==> config.mk <==
export PLATFORM = ihp-sg13g2
export DESIGN_NAME = gpio_in_filter_flat
export DESIGN_NICKNAME = d
export VERILOG_FILES = /design/src/rtl/gpio_in_filter_pkg.sv /design/src/rtl/gpio_in_filter_if.sv /design/src/rtl/gpio_in_filter_debounce_bit.sv /design/src/rtl/gpio_in_filter.sv /design/src/flat_wrapper.sv
export SDC_FILE = /design/constraint.sdc
export NUM_CORES = 1
export LEC_CHECK = 0
export BUFFER_PORTS_ARGS = -buffer_cell sg13g2_buf_2
export CORE_MARGIN = 24
export CORE_UTILIZATION = 59
export DETAILED_ROUTE_END_ITERATION = 6
export PLACE_DENSITY = 0.88
export SLEW_MARGIN = 5
export SYNTH_ARGS = -nofsm -noshare
export SYNTH_HDL_FRONTEND = slang
export SYNTH_SLANG_ARGS = --single-unit
==> constraint.sdc <==
create_clock -name clk -period 1.54 [get_ports clk]
set_clock_uncertainty 0.2 [all_clocks]
set_input_delay 0.154 -clock clk [delete_from_list [all_inputs] [get_ports clk]]
set_output_delay 0.154 -clock clk [all_outputs]
set_load 0.005 [all_outputs]
==> src/rtl/gpio_in_filter_pkg.sv <==
// gpio_in_filter_pkg: shared widths, debounce constants and a clog2 helper for the GPIO input filter
package gpio_in_filter_pkg;

   localparam int GPIO_WIDTH         = 8;
   localparam int DEBOUNCE_CYCLES_SIM = 4;
   // about 170 us at the 6 MHz CPU clock
   localparam int DEBOUNCE_CYCLES_HW  = 1024;

   function automatic int clog2(input int v);
      int r;
      r = 0;
      for (int i = 0; i < 31; i++)
         if ((1 << i) < v) r = i + 1;
      return r;
   endfunction

   // a single-cycle debounce still needs a one-bit counter
   function automatic int cnt_width(input int d);
      return (clog2(d) > 1) ? clog2(d) : 1;
   endfunction

endpackage

==> src/rtl/gpio_in_filter_if.sv <==
// gpio_in_filter_if: pad, debounced level, edge and pin-change signals between the filter and its user
interface gpio_in_filter_if #(
   parameter int WIDTH = gpio_in_filter_pkg::GPIO_WIDTH
);
   logic [WIDTH-1:0] pad_in;
   logic [WIDTH-1:0] pin_out;
   logic [WIDTH-1:0] rise;
   logic [WIDTH-1:0] fall;
   logic [WIDTH-1:0] pcmsk;
   logic             pcif;
   logic             pcif_clr;

   modport master (
      output pad_in, pcmsk, pcif_clr,
      input  pin_out, rise, fall, pcif
   );

   modport slave (
      input  pad_in, pcmsk, pcif_clr,
      output pin_out, rise, fall, pcif
   );
endinterface

==> src/rtl/gpio_in_filter_debounce_bit.sv <==
// gpio_in_filter_debounce_bit: two-flop synchroniser, debounce counter, stable level and edge pulses for one pad
module gpio_in_filter_debounce_bit
   import gpio_in_filter_pkg::*;
#(
   parameter int   DEBOUNCE_CYCLES = DEBOUNCE_CYCLES_HW,
   parameter logic RESET_BIT       = 1'b0
) (
   input  logic clk,
   input  logic reset_n,
   input  logic pad_i,
   output logic pin_o,
   output logic rise_o,
   output logic fall_o
);
   localparam int            CW   = cnt_width(DEBOUNCE_CYCLES);
   localparam logic [CW-1:0] LAST = CW'(DEBOUNCE_CYCLES - 1);

   logic          sync1_q, sync2_q;
   logic          pin_q, pin_d;
   logic          rise_q, fall_q;
   logic [CW-1:0] cnt_q, cnt_d;
   logic          differ, accept;

   assign differ = sync2_q != pin_q;
   assign accept = differ && (cnt_q == LAST);

   // bring the asynchronous pad into the clk domain with nothing between the flops
   always_ff @(posedge clk or negedge reset_n) begin
      if (!reset_n) begin
         sync1_q <= RESET_BIT;
         sync2_q <= RESET_BIT;
      end else begin
         sync1_q <= pad_i;
         sync2_q <= sync1_q;
      end
   end

   // any agreement restarts the count, so the counter tops out at LAST and never wraps
   always_comb begin
      cnt_d = (!differ || accept) ? '0 : cnt_q + 1'b1;
      pin_d = accept ? sync2_q : pin_q;
   end

   // debounce state plus edge pulses aligned with the new stable level
   always_ff @(posedge clk or negedge reset_n) begin
      if (!reset_n) begin
         cnt_q  <= '0;
         pin_q  <= RESET_BIT;
         rise_q <= 1'b0;
         fall_q <= 1'b0;
      end else begin
         cnt_q  <= cnt_d;
         pin_q  <= pin_d;
         rise_q <= accept & sync2_q;
         fall_q <= accept & ~sync2_q;
      end
   end

   assign pin_o  = pin_q;
   assign rise_o = rise_q;
   assign fall_o = fall_q;

endmodule

==> src/rtl/gpio_in_filter.sv <==
// gpio_in_filter: per-bit synchronise and debounce of GPIO pads with edge pulses; GPIO_FILTER_PCINT_EN adds the sticky pin-change flag
module gpio_in_filter
   import gpio_in_filter_pkg::*;
#(
   parameter int               WIDTH           = GPIO_WIDTH,
   parameter int               DEBOUNCE_CYCLES = DEBOUNCE_CYCLES_HW,
   parameter logic [WIDTH-1:0] RESET_LEVEL     = '0
) (
   input  logic            clk,
   input  logic            reset_n,
   gpio_in_filter_if.slave gpio
);

   for (genvar b = 0; b < WIDTH; b++) begin : g_bit
      gpio_in_filter_debounce_bit #(
         .DEBOUNCE_CYCLES (DEBOUNCE_CYCLES),
         .RESET_BIT       (RESET_LEVEL[b])
      ) u_bit (
         .clk     (clk),
         .reset_n (reset_n),
         .pad_i   (gpio.pad_in[b]),
         .pin_o   (gpio.pin_out[b]),
         .rise_o  (gpio.rise[b]),
         .fall_o  (gpio.fall[b])
      );
   end

`ifdef GPIO_FILTER_PCINT_EN
   logic pcif_q, pcif_d;

   // an unmasked edge sets the flag and beats a simultaneous clear
   always_comb
      pcif_d = (|((gpio.rise | gpio.fall) & gpio.pcmsk)) ? 1'b1 : gpio.pcif_clr ? 1'b0 : pcif_q;

   // sticky flag register
   always_ff @(posedge clk or negedge reset_n) begin
      if (!reset_n) pcif_q <= 1'b0;
      else          pcif_q <= pcif_d;
   end

   assign gpio.pcif = pcif_q;
`else
   assign gpio.pcif = 1'b0;
`endif

endmodule

==> src/flat_wrapper.sv <==
// flat-port wrapper written by rule: the top's interface ports become plain ports
module gpio_in_filter_flat import gpio_in_filter_pkg::*;
#(
   parameter int               WIDTH           = GPIO_WIDTH,
   parameter int               DEBOUNCE_CYCLES = DEBOUNCE_CYCLES_HW,
   parameter logic [WIDTH-1:0] RESET_LEVEL     = '0
)
  (clk, reset_n, gpio_pad_in, gpio_pcmsk, gpio_pcif_clr, gpio_pin_out, gpio_rise, gpio_fall, gpio_pcif);
  gpio_in_filter_if #(.WIDTH(WIDTH)) gpio_i ();
  input  logic clk;
  input  logic reset_n;
  input wire logic [$bits(gpio_i.pad_in)-1:0] gpio_pad_in;
  input wire logic [$bits(gpio_i.pcmsk)-1:0] gpio_pcmsk;
  input wire logic [$bits(gpio_i.pcif_clr)-1:0] gpio_pcif_clr;
  output wire logic [$bits(gpio_i.pin_out)-1:0] gpio_pin_out;
  output wire logic [$bits(gpio_i.rise)-1:0] gpio_rise;
  output wire logic [$bits(gpio_i.fall)-1:0] gpio_fall;
  output wire logic [$bits(gpio_i.pcif)-1:0] gpio_pcif;
  assign gpio_i.pad_in = gpio_pad_in;
  assign gpio_i.pcmsk = gpio_pcmsk;
  assign gpio_i.pcif_clr = gpio_pcif_clr;
  assign gpio_pin_out = gpio_i.pin_out;
  assign gpio_rise = gpio_i.rise;
  assign gpio_fall = gpio_i.fall;
  assign gpio_pcif = gpio_i.pcif;
  gpio_in_filter #(.WIDTH(WIDTH), .DEBOUNCE_CYCLES(DEBOUNCE_CYCLES), .RESET_LEVEL(RESET_LEVEL)) u_core (.clk(clk), .reset_n(reset_n), .gpio(gpio_i));
endmodule
Word level (Yosys, flattened, before mapping)
Cells that the tools add are included.

cells by class
  $add $sub $neg = 8
  equality and inequality tests = 16
  multiplexer cells = 8
  bitwise operators = 24
  reduce and logical (&&, ||, !) cells = 24

operators by type and width
  cell                   count
  $add 10x1->10 const B  8
  $eq 10x10->1 const B   8
  $mux 10                8
  $and 1x1->1            16
  $logic_and 1x1->1      8
  $logic_not 1->1        8
  $logic_or 1x1->1       8
  $ne 1x1->1             8
  $not 1->1              8

word-level totals
  flip-flop bits (word level) = 120
  input port bits = 19
  output and inout bits = 25
  logic and storage cells = 128

Logic depth before layout (Yosys ltp)
Gate-level depths: netlist of the first run.

  depth after elaboration = 4
  depth in mapped cells = 5
  depth with buffers taken out = 3

Cells and area by module
A second synthesis of the first run with hierarchy kept.

second synthesis, totals
  cell total of the unflattened synthesis = 474
  area total of the unflattened synthesis = 9594.5 µm²

by module, submodules not included
  module                       times used  cells each  area an instance (µm²)  seq. area each (µm²)
  gpio_in_filter_debounce_bit  8           59          1197.5                  734.8
  gpio_in_filter               1           2           14.5                    0.0

Worst setup path after synthesis of the first run
No wires, ideal clock.

  path kind = reg-to-reg
  start = register u_core.g_bit[1].u_bit.cnt_q[0]
  end = register u_core.g_bit[1].u_bit.pin_q
  setup time = 122 ps
  data arrival time = 845 ps
  required time = 1218 ps
  slack = 373 ps
  stages on the path, launching flop included = 5
  path buffers = 1
  period minus slack after synthesis = 1167 ps
  cells stage by stage = dfrbpq_1 buf_8 nand4_1 nor3_2 mux2_1

on the way
  word-level cells in the longest chain between the ends = 2

ends and longest elaborated chain
  item                    line                               source
  start, declared         gpio_in_filter_debounce_bit.sv:21  logic [CW-1:0] cnt_q, cnt_d;
  start signal, assigned  gpio_in_filter_debounce_bit.sv:52  cnt_q <= cnt_d;
  $eq 10x10->1            gpio_in_filter_debounce_bit.sv:25  assign accept = differ && (cnt_q == LAST);
  $logic_and 1x1->1       gpio_in_filter_debounce_bit.sv:25
  end signal, assigned    gpio_in_filter_debounce_bit.sv:53  pin_q <= pin_d;
  end, declared           gpio_in_filter_debounce_bit.sv:19  logic pin_q, pin_d;

Every way passes these cells.
A chain may end at the register's enable or synchronous reset.

Final worst setup path of the first run
  start = register u_core.g_bit[0].u_bit.cnt_q[0]
  end = register u_core.g_bit[0].u_bit.pin_q

on the way
  word-level cells in the longest chain between the ends = 2

ends and longest elaborated chain
  item                    line
  start, declared         gpio_in_filter_debounce_bit.sv:21
  start signal, assigned  gpio_in_filter_debounce_bit.sv:52
  $eq 10x10->1            gpio_in_filter_debounce_bit.sv:25
  $logic_and 1x1->1       gpio_in_filter_debounce_bit.sv:25
  end signal, assigned    gpio_in_filter_debounce_bit.sv:53
  end, declared           gpio_in_filter_debounce_bit.sv:19

Every way passes these cells.

==> flow_metrics.py, run 1 <==
metrics = {
    "timing": {
        "rsz_0062_raised_after_global_routing": "no",
        "timing_worst_slew_pin_value_ns": 0.329,
        "setup_viol_count_final": 0,
        "final.setup.tns_ns": 0,
        "final-hold-violation-count": 1,
        "whs_ns": -0.00128,
        "timing.final.crit_period_ns": 1.35,
        "finalMaxSlewViolations": 0,
        "min_period_over_period_pct": 87.4,
        "max-slew-margin-rel_pct": 86.9,
        "fanout_violations": 1,
        "timing.fmax_mhz": 743,
        "layout_setup_ws_ns": 0.195,
    },
    "setup_path": {
        "reg2reg_depth": 3,
        "worstPathMaxFanout": 8,
        "r2r_slack_ns": 0.19,
        "start_kind": "flop",
        "cp.required_ns": 1.65,
        "timing.rr.start": "u_core.g_bit[0].u_bit.cnt_q[0]",
        "setup.worst_path.class": "flop to flop",
        "r2r-end": "u_core.g_bit[0].u_bit.pin_o",
        "critPathArrivalTime_ns": 1.46,
        "end_kind": "flop",
    },
    "global_route": {
        "track_usage_pct": 6.47,
        "grt_pass1_wl_um": 23900,
        "global_route.overflow_total": 0,
        "via_count_of_the_first_global_routing_pass": 3746,
        "number_of_antenna_violations_at_the_first_check_in_global_routing": 0,
        "pin_count_of_the_biggest_net_entering_global_routing": 17,
    },
    "floorplanning": {
        "die_area_um2": 32000,
        "start_util_pct": 62.1,
        "dieHeight_um": 179,
        "num_io_pins": 44,
        "tap_cells": 0,
        "die_width_um": 179,
        "core.rowCount": 33,
        "floorplan.core_area_um2": 16300,
    },
    "synthesis": {
        "cell_taking_the_most_area_after_synthesis": "sg13g2_dfrbpq_1",
        "postSynthAreaPerCell_um2": 19.8,
        "netlist_instances": 512,
        "synth_seq_cells": 120,
        "synth.net_count": 531,
        "synth-seq-area-share_pct": 58.1,
        "post_synth_instance_area_um2": 10100,
        "synthMostInstantiatedCell": "sg13g2_dfrbpq_1",
        "synthTopCellsByArea": "sg13g2_dfrbpq_1, sg13g2_mux2_1, sg13g2_nor3_1",
        "synth_top_area_share_pct": 58.1,
        "yosysWarnings": 1,
        "netlist-cell-type-count": 22,
        "synth.top_cells.by_count": "sg13g2_dfrbpq_1, sg13g2_nor3_1, sg13g2_buf_1",
        "synth_ff_type": "sg13g2_dfrbpq_1",
    },
    "power_and_ir_drop": {
        "p_switching_mw": 1.05,
        "power.share.switching_pct": 15.1,
        "combPwrFrac_pct": 2.6,
        "p_int_mw": 5.92,
        "power_leakage_nw": 396,
        "power.share.clock_pct": 35.3,
        "ir_drop_mv": 6.80,
        "pwr-share-seq_pct": 62.1,
        "cellPowerDensity_nw_per_um2": 616,
        "post-layout-total-power_mw": 6.97,
    },
    "final_layout": {
        "fin_nets": 619,
        "area_growth_pct": 11.8,
        "antenna_cells": 0,
        "layoutNonFillerInstCount": 606,
        "drive_gt1_share_pct": 15.7,
        "fillerInstances": 662,
    },
    "status": {
        "violations_in_the_final_reports": "hold timing, fanout limit",
        "outcome": "complete, but fails checks",
    },
    "placement": {
        "dp.cells": 528,
        "post-place-ws_ns": 0.220,
        "dpl.hpwl_um": 9830,
        "io_buffer_count": 33,
        "globalplace.congestion": 0.484,
    },
    "drt": {
        "dr_wl_metal3_um": 5510,
        "final_antenna_net_count": 0,
        "routed_wl_um": 14400,
        "metal2_length_um": 8420,
        "drt_first_pass_iters": 4,
        "average_via_count_per_standard_cell": 6.27,
        "drtIter0Drc": 262,
        "drc_errors_left": 0,
        "num_vias": 3798,
        "detailroute.wirelength.metal4_um": 452,
        "avgRoutedWirePerCell_um": 23.7,
    },
    "clock_tree": {
        "htreeDepth": 5,
        "clk_pin_slew_ns": 0.04,
        "cts_post_setup_buffers_inserted": 0,
        "clk_tree_root_cell": "sg13g2_buf_4",
        "clkSinkCount": 120,
        "cts_inserted_buffers": 49,
        "max-clock-path-buffers": 3,
        "post_cts.resized_instances": 0,
        "cts_hold_repair.buffers": 21,
        "clock_latency_ns": 0.43,
        "cts_tree": "built",
    },
    "worst_hold_path": {
        "hold_end": "u_core.g_bit[5].u_bit.sync2_q",
        "holdPathStages": 0,
        "hp-class": "flop to flop",
        "hold_path_startpoint": "u_core.g_bit[5].u_bit.sync1_q",
    },
    "job": {
        "drv_cap": 0,
    },
}
stage by stage:
stage	hold WS, ns	area, µm²	util [%]
after global placement	-0.0156	10100	61.8
after detailed placement	-0.0158	10100	61.8
after floorplan	-0.0164	10100	-
after global routing	0.00223	11300	69.5
after CTS	0.000158	11300	69.5
final	-0.00128	11300	69.5
layout make-up:
type	instances	area [µm²]	area share, %
Clock buffer	49	856	7.57
Clock inverter	8	43.5	0.385
Inverter	17	92.5	0.818
Multi-Input combinational cell	319	3510	31.0
Sequential cell	120	5880	52.0
Tie cell	1	7.26	0.0642
Timing Repair Buffer	92	927	8.20
cell usage in the layout, fill, tap and decap left out:
master                instances
sg13g2_dlygate4sd3_1         21
sg13g2_nor2b_1               39
sg13g2_and2_1                16
sg13g2_nor3_2                 8
sg13g2_inv_1                 25
sg13g2_or3_1                  3
sg13g2_nand2_1               17
sg13g2_dfrbpq_1             120
sg13g2_buf_1                 33
sg13g2_buf_4                 33
sg13g2_mux2_1                31
sg13g2_xnor2_1               24
sg13g2_xor2_1                16
sg13g2_and4_1                 7
sg13g2_nor3_1                42
sg13g2_tielo                  1
sg13g2_nand3_1               15
sg13g2_buf_2                 38
sg13g2_o21ai_1               17
sg13g2_nand4_1               23
sg13g2_a21oi_1               17
sg13g2_buf_8                 16
sg13g2_nor2_1                30
sg13g2_nand3b_1              14
cells by family (layout without fill, tap and decap cells):
family	count (synthesis)	count (layout)	share of synthesized area, %
AND/OR/NAND/NOR	214	214	20.3
flip-flops	120	120	58.1
buffers and inverters	72	166	7.14
XOR/XNOR	40	40	5.74
AO/OA/AOI/OAI	34	34	3.05
multiplexers	31	31	5.56
other	1	1	0.0717
power by group through the flow:
stage                     clock network [mW]  registers, mW  logic, mW
after detailed placement                   0           4.37      0.147
after floorplan                            0           4.35      0.104
after global placement                     0           4.36      0.141
after CTS                               2.48           4.32      0.182
final                                   2.46           4.33      0.182
after global routing                    2.66           4.33      0.203
registers in the layout (all words and copies together), names as in the netlist:
| register | count |
|---|---|
| u_core.g_bit.u_bit.cnt_q | 80 |
| u_core.g_bit.u_bit.fall_o | 8 |
| u_core.g_bit.u_bit.pin_o | 8 |
| u_core.g_bit.u_bit.rise_o | 8 |
| u_core.g_bit.u_bit.sync1_q | 8 |
| u_core.g_bit.u_bit.sync2_q | 8 |
worst max path at each step:
stage                                   start                           to  slack, ns
2_1_floorplan  u_core.g_bit[1].u_bit.cnt_q[0]  u_core.g_bit[1].u_bit.pin_o       0.37
3_3_place_gp   u_core.g_bit[0].u_bit.cnt_q[0]  u_core.g_bit[0].u_bit.pin_o       0.27
3_5_place_dp   u_core.g_bit[0].u_bit.cnt_q[0]  u_core.g_bit[0].u_bit.pin_o       0.22
4_1_cts        u_core.g_bit[0].u_bit.cnt_q[0]  u_core.g_bit[0].u_bit.pin_o       0.21
5_1_grt        u_core.g_bit[7].u_bit.cnt_q[4]  u_core.g_bit[7].u_bit.pin_o       0.12
6_report       u_core.g_bit[0].u_bit.cnt_q[0]  u_core.g_bit[0].u_bit.pin_o       0.19
metal layers:
layer	track usage (%)	vias up	share of wire, %
Metal1	-	2001	-
Metal2	18.4	1699	59
Metal3	8.60	96	38
Metal4	0.0427	2	3.1
Metal5	0	-	0.014
critical path, cell delays in order (launching register included):
cell	delay [ns]
sg13g2_dfrbpq_1	0.24
sg13g2_nand4_1	0.26
sg13g2_nor3_2	0.31
sg13g2_mux2_1	0.22
No activity file was read; power rests on OpenSTA's default activity.
==> inputs of run 2 (changes only) <==
CELL_PAD_IN_SITES_DETAIL_PLACEMENT = 1   (was default)
CELL_PAD_IN_SITES_GLOBAL_PLACEMENT = 1   (was default)
CORE_UTILIZATION = 49   (was 59)
PLACE_DENSITY = 0.87   (was 0.88)
==> run 2 against run 1 <==
  * Sequential power is essentially flat
  * Non-clock buffer count up 10
  * Power is 26% higher
  * Design area rose by 5.9%
  * Combinational power hardly changed
  * Largest cell class unchanged
  * The flow finishes with violations (fanout limit)
  * Final cell count is 1.7% higher
  * Sequential share of layout area shrank 2.9 points
  * Via count up 1.6%
  * Largest power group unchanged
==> flow_metrics.py, run 2 (synthesis gave the netlist of run 1 again) <==
metrics = {
    "worst_hold_path": {
        "hold_path_startpoint": "u_core.g_bit[4].u_bit.sync1_q",
        "holdPathStages": 0,
        "hp-class": "flop to flop",
        "hold_end": "u_core.g_bit[4].u_bit.sync2_q",
    },
    "floorplanning": {
        "dieHeight_um": 192,
        "die_width_um": 192,
        "tap_cells": 0,
        "die_area_um2": 36700,
        "floorplan.core_area_um2": 20100,
        "start_util_pct": 50.4,
        "num_io_pins": 44,
        "core.rowCount": 37,
    },
    "placement": {
        "globalplace.congestion": 0.490,
        "dpl.hpwl_um": 10800,
        "io_buffer_count": 33,
    },
    "final_layout": {
        "registers.top_by_ff_count": "u_core.g_bit.u_bit.cnt_q",
        "antenna_cells": 0,
        "layout.cells.most_common": "sg13g2_dfrbpq_1",
        "area_growth_pct": 18.5,
        "layout_common_cells": "sg13g2_dfrbpq_1, sg13g2_buf_1, sg13g2_nor3_1, sg13g2_nor2b_1, sg13g2_buf_2",
        "drive_gt1_share_pct": 15.1,
        "fin_nets": 629,
        "max_ffs_per_register": 80,
    },
    "drt": {
        "average_via_count_per_standard_cell": 6.26,
        "drc_errors_left": 0,
        "drtIter0Drc": 136,
        "drt_first_pass_iters": 4,
        "final_antenna_net_count": 0,
        "num_vias": 3857,
        "avgRoutedWirePerCell_um": 26.0,
        "routed_wl_um": 16000,
    },
    "clock_tree": {
        "clk_pin_slew_ns": 0.02,
        "clk_tree_root_cell": "sg13g2_buf_8",
        "cts_tree": "built",
        "max-clock-path-buffers": 3,
        "cts_inserted_buffers": 49,
        "clkSinkCount": 120,
        "post_cts.resized_instances": 0,
        "htreeDepth": 5,
        "clock_latency_ns": 0.37,
        "cts_hold_repair.buffers": 16,
        "cts_post_setup_buffers_inserted": 0,
    },
    "setup_path": {
        "r2r-end": "u_core.g_bit[2].u_bit.pin_o",
        "setup.worst_path.class": "flop to flop",
        "end_kind": "flop",
        "r2r_slack_ns": 0.18,
        "cpLargestDelayFamily": "simple AND/OR/NAND/NOR gates",
        "path_cells": "nand4_1 > nor3_2 > mux2_1",
        "worstPathMaxFanout": 7,
        "reg2reg_depth": 3,
        "critPathBufInv": 0,
        "critical-path-slowest-cell": "sg13g2_nor3_2",
        "start_kind": "flop",
        "cp.required_ns": 1.58,
        "worst_stage_delay_on_the_critical_path_ns": 0.29,
        "timing.rr.start": "u_core.g_bit[2].u_bit.cnt_q[0]",
        "critPathArrivalTime_ns": 1.40,
        "cp.depth": 3,
    },
    "timing": {
        "min_period_over_period_pct": 88.1,
        "whs_ns": 0.00248,
        "rsz_0062_raised_after_global_routing": "no",
        "setup_viol_count_final": 0,
        "timing.final.crit_period_ns": 1.36,
        "timing_worst_slew_pin_value_ns": 0.342,
        "fanout_violations": 1,
        "timing.fmax_mhz": 737,
        "finalMaxSlewViolations": 0,
        "final.setup.tns_ns": 0,
        "final-hold-violation-count": 0,
        "max-slew-margin-rel_pct": 86.3,
    },
    "global_route": {
        "pin_count_of_the_biggest_net_entering_global_routing": 17,
        "globalRoutemetal3Util_pct": 7.93,
        "global_route.overflow_total": 0,
        "via_count_of_the_first_global_routing_pass": 4065,
        "busiest_layer": "Metal2",
        "grt_pass1_wl_um": 26300,
        "use_metal2_pct": 17.6,
        "gr_layer_usage_metal4_pct": 0.281,
        "number_of_antenna_violations_at_the_first_check_in_global_routing": 0,
        "track_usage_pct": 6.16,
    },
    "job": {
        "drv_cap": 0,
    },
    "power_and_ir_drop": {
        "p_int_mw": 7.46,
        "power.share.switching_pct": 15.4,
        "ir_drop_mv": 8.75,
        "p_switching_mw": 1.36,
        "power_leakage_nw": 535,
        "power.share.clock_pct": 48.7,
        "pwr-share-seq_pct": 49.2,
        "combPwrFrac_pct": 2.1,
        "cellPowerDensity_nw_per_um2": 736,
    },
    "status": {
        "outcome": "complete, but fails checks",
        "violations_in_the_final_reports": "fanout limit",
    },
}
run 2: changes by cell type in the layout (fill, tap and decap cells not counted):
| cell | previous run | this run |
|---|---|---|
| sg13g2_buf_4 | 33 | 0 |
| sg13g2_buf_2 | 38 | 36 |
| sg13g2_buf_8 | 16 | 33 |
| sg13g2_buf_16 | 0 | 16 |
| sg13g2_dlygate4sd3_1 | 21 | 16 |
| sg13g2_buf_1 | 33 | 50 |
run 2: worst max-delay path by stage:
| stage | from | end | slack, ns |
|---|---|---|---|
| 3_3_place_gp | u_core.g_bit[2].u_bit.cnt_q[0] | u_core.g_bit[2].u_bit.pin_o | 0.27 |
| 5_1_grt | u_core.g_bit[0].u_bit.cnt_q[0] | u_core.g_bit[0].u_bit.cnt_q[4] | 0.10 |
| 2_1_floorplan | u_core.g_bit[1].u_bit.cnt_q[0] | u_core.g_bit[1].u_bit.pin_o | 0.37 |
| 6_report | u_core.g_bit[2].u_bit.cnt_q[0] | u_core.g_bit[2].u_bit.pin_o | 0.18 |
| 3_5_place_dp | u_core.g_bit[1].u_bit.cnt_q[4] | u_core.g_bit[1].u_bit.pin_o | 0.22 |
| 4_1_cts | u_core.g_bit[0].u_bit.cnt_q[0] | u_core.g_bit[0].u_bit.cnt_q[4] | 0.21 |
run 2: layout make-up:
cell class | instances | area (µm²)
Timing Repair Buffer | 102 | 951
Sequential cell | 120 | 5880
Clock inverter | 8 | 43.5
Multi-Input combinational cell | 319 | 3510
Clock buffer | 49 | 1500
Inverter | 17 | 92.5
Tie cell | 1 | 7.26
Fill cell | 1189 | 8090
run 2: routing by layer:
| layer | part of all wire [%] | routed length, µm | vias to the layer above |
|---|---|---|---|
| Metal1 | - | - | 2019 |
| Metal2 | 62 | 9910 | 1782 |
| Metal3 | 36 | 5750 | 54 |
| Metal4 | 1.9 | 301 | 2 |
| Metal5 | 0.16 | 25 | - |
run 2: per-stage QoR:
step                      setup slack, ns  std cells  utilization [%]  power [mW]  instance area [µm²]
after floorplan                     0.373        512                -        4.46                10100
after global placement              0.272        543             50.7        4.51                10200
after detailed placement            0.220        543             50.7        4.53                10200
after CTS                           0.214        616             59.7        8.84                12000
after global routing                0.103        616             59.7        9.07                12000
final                               0.183        616             59.7        8.82                12000
run 2: power groups by stage:
stage	Sequential [mW]	Clock [mW]	Combinational [mW]
2_1_floorplan	4.35	0	0.104
3_3_place_gp	4.36	0	0.146
3_5_place_dp	4.37	0	0.158
4_1_cts	4.34	4.32	0.185
5_1_grt	4.34	4.52	0.204
6_report	4.34	4.29	0.184
